`src/rtl/muldiv_hilo_sequencer_if.sv`:
```
// Execute-stage interface to the HI/LO multiply/divide sequencer.
// The pipeline side is the master; the sequencer is the slave.
interface muldiv_hilo_sequencer_if;
  logic        op_valid;
  logic [5:0]  funct;
  logic [31:0] operand_a;
  logic [31:0] operand_b;
  logic [31:0] hi_out;
  logic [31:0] lo_out;
  logic        busy;
  logic        stall;
  logic        done;

  modport master (
    output op_valid, funct, operand_a, operand_b,
    input  hi_out, lo_out, busy, stall, done
  );

  modport slave (
    input  op_valid, funct, operand_a, operand_b,
    output hi_out, lo_out, busy, stall, done
  );
endinterface

```
`src/rtl/muldiv_hilo_sequencer.sv`:
```
// HI/LO owner: iterative shift-add multiplier and restoring divider with pipeline stall.
// Optional macro MULDIV_FAST_MULT_EN: single-cycle combinational MULT/MULTU.
module muldiv_hilo_sequencer (
  input logic                    clk,
  input logic                    reset,
  muldiv_hilo_sequencer_if.slave bus
);

  localparam logic [5:0] F_MTHI = 6'b010001;
  localparam logic [5:0] F_MTLO = 6'b010011;

  typedef enum logic [1:0] {S_IDLE, S_CALC, S_FIX} state_t;

  state_t      r_state;
  logic [4:0]  r_count;
  logic        r_busy;
  logic        r_done;
  logic [31:0] r_hi;
  logic [31:0] r_lo;

  logic [31:0] r_a;
  logic [31:0] r_b;
  logic [31:0] r_acc_hi;
  logic [31:0] r_acc_lo;
  logic        r_is_div;
  logic        r_neg_q;
  logic        r_neg_r;
  logic        r_bzero;

  logic        w_is_md;
  logic        w_is_hilo;
  logic        w_signed;
  logic        w_accept;
  logic        w_acc_iter;
  logic [32:0] w_madd;
  logic [32:0] w_rshift;
  logic        w_ge;
  logic [31:0] w_dsub;
  logic [63:0] w_prod;
  logic [31:0] w_fix_hi;
  logic [31:0] w_fix_lo;

  function automatic logic [31:0] f_mag(input logic [31:0] v, input logic sgn);
    return (sgn && v[31]) ? (~v + 32'd1) : v;
  endfunction

  function automatic logic [31:0] f_neg32(input logic [31:0] v, input logic en);
    return en ? (~v + 32'd1) : v;
  endfunction

  function automatic logic [63:0] f_neg64(input logic [63:0] v, input logic en);
    return en ? (~v + 64'd1) : v;
  endfunction

  assign w_is_md   = (bus.funct[5:2] == 4'b0110);
  assign w_is_hilo = (bus.funct[5:2] == 4'b0100);
  assign w_signed  = ~bus.funct[0];
  assign w_accept  = bus.op_valid & w_is_md & (r_state == S_IDLE);

`ifdef MULDIV_FAST_MULT_EN
  logic               w_acc_fast;
  logic signed [63:0] w_sa;
  logic signed [63:0] w_sb;
  logic        [63:0] w_fast_prod;
  assign w_acc_iter  = w_accept & bus.funct[1];
  assign w_acc_fast  = w_accept & ~bus.funct[1];
  assign w_sa        = {{32{bus.operand_a[31] & w_signed}}, bus.operand_a};
  assign w_sb        = {{32{bus.operand_b[31] & w_signed}}, bus.operand_b};
  assign w_fast_prod = w_sa * w_sb;
`else
  assign w_acc_iter = w_accept;
`endif

  // One shift-add step: add multiplicand when the low multiplier bit is set, then shift right.
  assign w_madd   = {1'b0, r_acc_hi} + (r_acc_lo[0] ? {1'b0, r_b} : 33'd0);
  // One restoring step: shift the next dividend bit into the partial remainder and try a subtract.
  assign w_rshift = {r_acc_hi, r_acc_lo[31]};
  assign w_ge     = (w_rshift >= {1'b0, r_b});
  assign w_dsub   = w_rshift[31:0] - r_b;

  always_comb begin
    w_prod   = f_neg64({r_acc_hi, r_acc_lo}, r_neg_q);
    w_fix_hi = w_prod[63:32];
    w_fix_lo = w_prod[31:0];
    if (r_is_div) begin
      if (r_bzero) begin
        w_fix_hi = r_a;
        w_fix_lo = 32'hFFFF_FFFF;
      end else begin
        w_fix_hi = f_neg32(r_acc_hi, r_neg_r);
        w_fix_lo = f_neg32(r_acc_lo, r_neg_q);
      end
    end
  end

  // Working registers: loaded on accept, iterated during CALC, consumed in FIX.
  always_ff @(posedge clk) begin
    if (w_acc_iter) begin
      r_a      <= bus.operand_a;
      r_b      <= f_mag(bus.operand_b, w_signed);
      r_acc_hi <= 32'd0;
      r_acc_lo <= f_mag(bus.operand_a, w_signed);
      r_is_div <= bus.funct[1];
      r_neg_q  <= w_signed & (bus.operand_a[31] ^ bus.operand_b[31]);
      r_neg_r  <= w_signed & bus.operand_a[31];
      r_bzero  <= (bus.operand_b == 32'd0);
    end else if (r_state == S_CALC) begin
      if (r_is_div) begin
        r_acc_hi <= w_ge ? w_dsub : w_rshift[31:0];
        r_acc_lo <= {r_acc_lo[30:0], w_ge};
      end else begin
        {r_acc_hi, r_acc_lo} <= {w_madd, r_acc_lo[31:1]};
      end
    end
  end

  always_ff @(posedge clk) begin
    if (reset) begin
      r_state <= S_IDLE;
      r_count <= 5'd0;
      r_busy  <= 1'b0;
      r_done  <= 1'b0;
      r_hi    <= 32'd0;
      r_lo    <= 32'd0;
    end else begin
      r_done <= 1'b0;
      case (r_state)
        S_IDLE: begin
          if (w_acc_iter) begin
            r_state <= S_CALC;
            r_count <= 5'd0;
            r_busy  <= 1'b1;
`ifdef MULDIV_FAST_MULT_EN
          end else if (w_acc_fast) begin
            r_hi   <= w_fast_prod[63:32];
            r_lo   <= w_fast_prod[31:0];
            r_done <= 1'b1;
`endif
          end else if (bus.op_valid && bus.funct == F_MTHI) begin
            r_hi <= bus.operand_a;
          end else if (bus.op_valid && bus.funct == F_MTLO) begin
            r_lo <= bus.operand_a;
          end
        end
        S_CALC: begin
          r_count <= r_count + 5'd1;
          if (r_count == 5'd31) begin
            r_state <= S_FIX;
            r_done  <= 1'b1;
          end
        end
        S_FIX: begin
          r_hi    <= w_fix_hi;
          r_lo    <= w_fix_lo;
          r_busy  <= 1'b0;
          r_count <= 5'd0;
          r_state <= S_IDLE;
        end
        default: r_state <= S_IDLE;
      endcase
    end
  end

  assign bus.hi_out = r_hi;
  assign bus.lo_out = r_lo;
  assign bus.busy   = r_busy;
  assign bus.done   = r_done;
  assign bus.stall  = bus.op_valid & (w_is_md | w_is_hilo) & r_busy;

endmodule

```
`src/flat_wrapper.sv`:
```
// flat-port wrapper written by rule: the top's interface ports become plain ports
module muldiv_hilo_sequencer_flat 
  (clk, reset, bus_op_valid, bus_funct, bus_operand_a, bus_operand_b, bus_hi_out, bus_lo_out, bus_busy, bus_stall, bus_done);
  muldiv_hilo_sequencer_if bus_i ();
  input logic clk;
  input logic reset;
  input wire logic [$bits(bus_i.op_valid)-1:0] bus_op_valid;
  input wire logic [$bits(bus_i.funct)-1:0] bus_funct;
  input wire logic [$bits(bus_i.operand_a)-1:0] bus_operand_a;
  input wire logic [$bits(bus_i.operand_b)-1:0] bus_operand_b;
  output wire logic [$bits(bus_i.hi_out)-1:0] bus_hi_out;
  output wire logic [$bits(bus_i.lo_out)-1:0] bus_lo_out;
  output wire logic [$bits(bus_i.busy)-1:0] bus_busy;
  output wire logic [$bits(bus_i.stall)-1:0] bus_stall;
  output wire logic [$bits(bus_i.done)-1:0] bus_done;
  assign bus_i.op_valid = bus_op_valid;
  assign bus_i.funct = bus_funct;
  assign bus_i.operand_a = bus_operand_a;
  assign bus_i.operand_b = bus_operand_b;
  assign bus_hi_out = bus_i.hi_out;
  assign bus_lo_out = bus_i.lo_out;
  assign bus_busy = bus_i.busy;
  assign bus_stall = bus_i.stall;
  assign bus_done = bus_i.done;
  muldiv_hilo_sequencer u_core (.clk(clk), .reset(reset), .bus(bus_i));
endmodule
```
`config.mk`:
```
export PLATFORM = ihp-sg13g2
export DESIGN_NAME = muldiv_hilo_sequencer_flat
export DESIGN_NICKNAME = d
export VERILOG_FILES = /design/src/rtl/muldiv_hilo_sequencer_if.sv /design/src/rtl/muldiv_hilo_sequencer.sv /design/src/flat_wrapper.sv
export SDC_FILE = /design/constraint.sdc
export NUM_CORES = 1
export LEC_CHECK = 0
export BUFFER_PORTS_ARGS = -buffer_cell sg13g2_buf_2
export CAP_MARGIN = 10
export CORE_MARGIN = 30
export CORE_UTILIZATION = 34
export DETAILED_ROUTE_END_ITERATION = 7
export PLACE_DENSITY = 0.48
export SLEW_MARGIN = 20
export SYNTH_ARGS = -nofsm -noshare
export SYNTH_HDL_FRONTEND = slang
export SYNTH_SLANG_ARGS = --single-unit
```
`constraint.sdc`:
```
create_clock -name clk -period 6.1 [get_ports clk]
set_input_delay 0.61 -clock clk [delete_from_list [all_inputs] [get_ports clk]]
set_output_delay 0.61 -clock clk [all_outputs]
set_load 0.01 [all_outputs]
```
==> flow_metrics.tcl, run 1 <==
set metrics [dict create \
    nFillCells 6435 \
    die_y_um 371 \
    via_per_inst 6.22 \
    p_int_mw 4.04 \
    drtPass1Iterations 4 \
    io_pins 140 \
    cts_buffer_depth 3 \
    tapCellCount 0 \
    grt_pass1_vias 17461 \
    total_leakage_power_nw 3890 \
    drive_gt1_share_pct 7.14 \
    wl_um 84900 \
    dieArea_sq_mm 0.137 \
    gp_congestion 0.528 \
    cts.clk_slew.worst_paths_ns 0.03 \
    maxCapViolCount 0 \
    seq_area_frac_synth_pct 30.6 \
    numCtsBuffers 31 \
    worst_slew_pin_slew_ns 0.585 \
    metal4_length_um 2070 \
    drcViolationCount 0 \
    syn_area_sq_mm 0.0328 \
    post_cts_resized 0 \
    cts.sinks 205 \
    vias 17498 \
    status "finished clean" \
    power_switching_mw 2.34 \
    area_growth_pct 8.86 \
    placed_cells 2780 \
    grt_max_degree 9 \
    slew_headroom_pct 76.7 \
    powerDensity_mw_per_mm2 179 \
    synth_cell_type_count 40 \
    cts_hold_buf 0 \
    fp.dieW_um 371 \
    comb_power_share_pct 42.5 \
    netlist.area_leader.share_pct 30.6 \
    grtUsageTotal_pct 7.91 \
    drtIter0Drc 928 \
    ant_nets 0 \
    ctsHtreeMaxLevel 2 \
    synth.avg_cell_area_sq_um 12.9 \
    place_area_sq_mm 0.0342 \
    start_util_pct 34.1 \
    crit_type "reg -> reg" \
    fin_tns_setup_ns 0 \
    synth_top_area_cell "dfrbpq_1" \
    critPathArrivalTime_ns 3.65 \
    synth_top_flop_cell "dfrbpq_1" \
    pwr-share-clk_pct 19.6 \
    layout_common_cells "363 x o21ai_1, 260 x nand2_1, 237 x buf_1" \
    synth_area_leaders "dfrbpq_1 31%, o21ai_1 10%, xnor2_1 6.6%" \
    fin_crit_sh_pct 57.6 \
    design_area_sq_mm 0.0357 \
    antenna_found_initial 0 \
    core_region_area_sq_mm 0.0961 \
    setup_slack_ns 2.58 \
    clock_latency_ns 0.27 \
    ir_worst_vdd_v 0.00669 \
    hold_viol 0 \
    pwr-share-seq_pct 37.9 \
    rsz0062_at_grt "no" \
    post_drt_wl_per_cell_um 30.2 \
    p_sw_share_pct 36.7 \
    final_cells 2814 \
    hp-class "reg -> reg" \
    portBuffers 139 \
    rows 82 \
    fmax_mhz 284 \
    dp_hpwl_um 69400 \
    min_period_ns 3.52 \
    overflow 0 \
    finalSetupViolations 0 \
    cts_tree "done" \
    diodes 0 \
    cts_setup_buffers 0 \
    cp.required_ns 6.24 \
    wl_metal2_um 43200 \
    place_ws_ns 2.64 \
    clockRootBuffer "buf_16" \
    startpoint_type "flip-flop" \
    nNetsFinal 2886 \
    critical_path.max_fanout 8 \
    netlist_instances 2544 \
    totalPowerFinal_mw 6.38 \
    ys_warn_count 1 \
    fin_util_pct 37.1 \
    fin_skew_ns 0.0141 \
    final_max_slew_viol_count 0 \
    fin_hold_ws_ns 0.283 \
    final_common_cell "o21ai_1" \
    dr_wl_metal3_um 39600 \
    cp-end-kind "flip-flop" \
    ys_ff_latch 205 \
    grt_pass1_wl_um 128000 \
    drv_fanout 0 \
]
## flip-flops by register name (all words and copies together), names as in the netlist, 2 cells and up
signal / flops
u_core.r_a: 32
u_core.bus.lo_out: 32
u_core.r_b: 32
u_core.r_acc_hi: 32
u_core.bus.hi_out: 32
u_core.r_state: 2
u_core.r_acc_lo: 32
u_core.r_count: 5
## final timing paths
path,cells after the start,slack (ns),end,from
max reg2reg,20,2.58,u_core.r_acc_hi[29]$_SDFFE_PP0P_,u_core.r_acc_lo[0]$_DFFE_PP_
max,20,2.58,u_core.r_acc_hi[29]$_SDFFE_PP0P_,u_core.r_acc_lo[0]$_DFFE_PP_
min reg2reg,2,0.28,u_core.r_a[25]$_DFFE_PP_,u_core.r_a[25]$_DFFE_PP_
min,2,0.28,u_core.r_a[25]$_DFFE_PP_,u_core.r_a[25]$_DFFE_PP_
## power groups by stage
stage	registers, mW	logic [mW]	clock network [mW]
floorplan	2.23	2.36	0
global placement	2.44	2.67	0
detailed placement	2.44	2.69	0
CTS	2.42	2.71	1.27
global route	2.46	3.04	1.32
finish	2.42	2.71	1.25
## routing by layer
metal   share of wire, %  track usage, %
Metal5             0.013               0
Metal4               2.4          0.0459
Metal3                47            13.4
Metal2                51            18.6
## kinds of logic after synthesis
family                    count (synthesis)  share of synthesized area (%)
DFF                                     205                           30.6
other                                     1                         0.0221
and+or+nand+nor                         906                           23.7
AOI/OAI and AO/OA                       713                           21.4
xor gates and xnor gates                216                           9.56
muxes                                    70                           3.87
buffers and inverters                   433                           10.9
## final cells by class
cell class                 instances  area [sq um]  area share [%]
inverter                          89           488            1.37
timing repair buffer             376          2980            8.35
sequential                       205         10000            28.1
tie                              205          1490            4.17
clock buffer                      34          1520            4.26
multi-input combinational       1905         19200            53.7
## synth_stat cells (66+ instances only)
cell type  number
inv_1          87
a21oi_1       202
a221oi_1       66
dfrbpq_1      205
o21ai_1       363
mux2_1         70
nand2_1       260
buf_1         255
xnor2_1       150
nand2b_1       83
nor2_1        231
xor2_1         66
## critical path: stages, from the launching register on
cell	delay, ns
dfrbpq_1	0.25
buf_1	0.18
buf_1	0.19
buf_1	0.19
buf_1	0.17
buf_1	0.17
and3_1	0.15
nor3_1	0.05
nor2b_1	0.09
nand2_1	0.06
nor2_1	0.04
a221oi_1	0.46
a21oi_1	0.16
o21ai_1	0.15
nand3_1	0.25
or2_1	0.16
a221oi_1	0.17
a221oi_1	0.08
a21o_1	0.18
mux2_1	0.15
nand3b_1	0.08
Power figures use the tool's default switching activity.
==> inputs of run 2 (changes only) <==
- clock period: 6.1 -> 3.5 ns (I/O delays scaled with it)
==> run 2 against run 1 <==
Compared with the run above:
- sequential power rose by 75%
- first-iteration DRC count fell by 8.9%
- count of clock-buffer cells in the layout did not move
- wire length fell by 0.47%
- final cell count rose by 1.1%
- clock skew fell by 0.0027 ns
- core utilization rose by 0.26 points
- non-clock buffer count rose by 31
- sequential share of layout area fell by 0.20 points
- total power rose by 75%
- clock power rose by 74%
- die area did not move
==> flow_metrics.tcl, run 2 (synthesis results as in run 1) <==
set metrics [dict create \
    critPathArrivalTime_ns 3.26 \
    hold_viol 0 \
    ant_nets 0 \
    hp-class "in -> reg" \
    fin_tns_setup_ns 0 \
    maxCapViolCount 0 \
    crit_start "u_core.r_acc_lo[0]$_DFFE_PP_" \
    io_pins 140 \
    fin_crit_sh_pct 89.0 \
    drtIter0Drc 845 \
    core_region_area_sq_mm 0.0961 \
    cts.clk_slew.worst_paths_ns 0.03 \
    clockRootBuffer "buf_16" \
    finalSetupViolations 0 \
    powerDensity_mw_per_mm2 311 \
    slew_headroom_pct 80.0 \
    min_period_ns 3.11 \
    wl_um 84500 \
    nFillCells 6383 \
    cp.required_ns 3.64 \
    grt_pass1_vias 17414 \
    gp_congestion 0.522 \
    diodes 0 \
    grt_max_degree 9 \
    drcViolationCount 0 \
    r2r-start "u_core.r_acc_lo[0]$_DFFE_PP_" \
    rsz0062_at_grt "no" \
    fin_skew_ns 0.0114 \
    grt_pass1_wl_um 127000 \
    dieArea_sq_mm 0.137 \
    antenna_found_initial 0 \
    tapCellCount 0 \
    total_leakage_power_nw 3880 \
    drv_fanout 0 \
    cts_buffer_depth 3 \
    post_drt_wl_per_cell_um 29.7 \
    vias 17441 \
    cts_tree "done" \
    drive_gt1_share_pct 7.49 \
    rows 82 \
    drtPass1Iterations 5 \
    cts_hold_buf 0 \
    setup_slack_ns 0.386 \
    overflow 0 \
    layout_common_cells "363 x o21ai_1, 260 x nand2_1, 256 x buf_1" \
    fp.dieW_um 371 \
    cts.sinks 205 \
    portBuffers 139 \
    cp-end-kind "flip-flop" \
    clock_latency_ns 0.27 \
    start_util_pct 34.1 \
    ir_worst_vdd_v 0.00941 \
    place_ws_ns 0.321 \
    startpoint_type "flip-flop" \
    numCtsBuffers 31 \
    crit_type "reg -> reg" \
    dp_hpwl_um 69400 \
    nNetsFinal 2917 \
    final_common_cell "o21ai_1" \
    final_max_slew_viol_count 0 \
    via_per_inst 6.13 \
    die_y_um 371 \
    critical_path.max_fanout 8 \
    status "finished clean" \
    ctsHtreeMaxLevel 2 \
    grtUsageTotal_pct 7.88 \
    fmax_mhz 321 \
    worst_slew_pin_slew_ns 0.500 \
    area_growth_pct 9.63 \
    min_from "bus_operand_b[0]" \
]
## run 2: path summary, 6_finish.rpt
kind	end	slack, ns	cells after the start
worst max-delay path	u_core.r_acc_hi[30]$_SDFFE_PP0P_	0.39	19
worst max register to register	u_core.r_acc_hi[30]$_SDFFE_PP0P_	0.39	19
worst min-delay path	u_core.r_b[0]$_DFFE_PP_	0.28	3
worst min register to register	u_core.r_b[17]$_DFFE_PP_	0.28	2
## run 2: what timing repair did
item / 4_1_cts / 5_1_grt
setup buffers: 0 / 2
gates resized for setup: 0 / 0
setup endpoints to repair: 0 / 1
## run 2: layout make-up
type	instances	area, sq um	area share (%)
multi-input combinational	1905	19200	53.4
sequential	205	10000	27.9
timing repair buffer	407	3230	8.99
clock buffer	34	1520	4.23
tie	205	1490	4.14
inverter	89	488	1.36
## run 2: per-layer routing
layer   vias to the layer above  track usage, %  wire length, um  part of all wire, %
Metal1                     9100               -                -                    -
Metal5                        -               0               45                0.053
Metal3                      372            13.5            39500                   47
Metal2                     7962            18.4            42600                   50
Metal4                        7           0.125             2370                  2.8
## run 2: power by group
part           internal (mW)  switching (mW)
Clock                   1.39           0.777
Combinational           1.89            2.88
Sequential              3.81           0.429
## run 2: critical path, stage by stage (launching register included)
cell and delay [ns]:
dfrbpq_1 0.29, buf_1 0.21, buf_2 0.16, buf_1 0.15, buf_1 0.17, a21o_1 0.15, a22oi_1 0.09, a221oi_1 0.24
nor2_1 0.07, a21oi_1 0.13, o21ai_1 0.08, a221oi_1 0.24, nor4_1 0.10, or4_1 0.28, a221oi_1 0.17, nor3_1 0.09
xnor2_1 0.10, nor2_1 0.09, xnor2_1 0.11, o21ai_1 0.06
## run 2: stage by stage
stage	util [%]	total power [mW]	cell area [sq um]	hold slack, ns	cells
detailed placement	35.8	9.00	34400	0.280	2809
floorplan	-	8.00	34300	0.260	2748
global placement	35.8	8.97	34400	0.275	2809
finish	37.4	11.2	36000	0.284	2845
global route	37.4	12.0	36000	0.241	2845
CTS	37.4	11.2	35900	0.234	2843
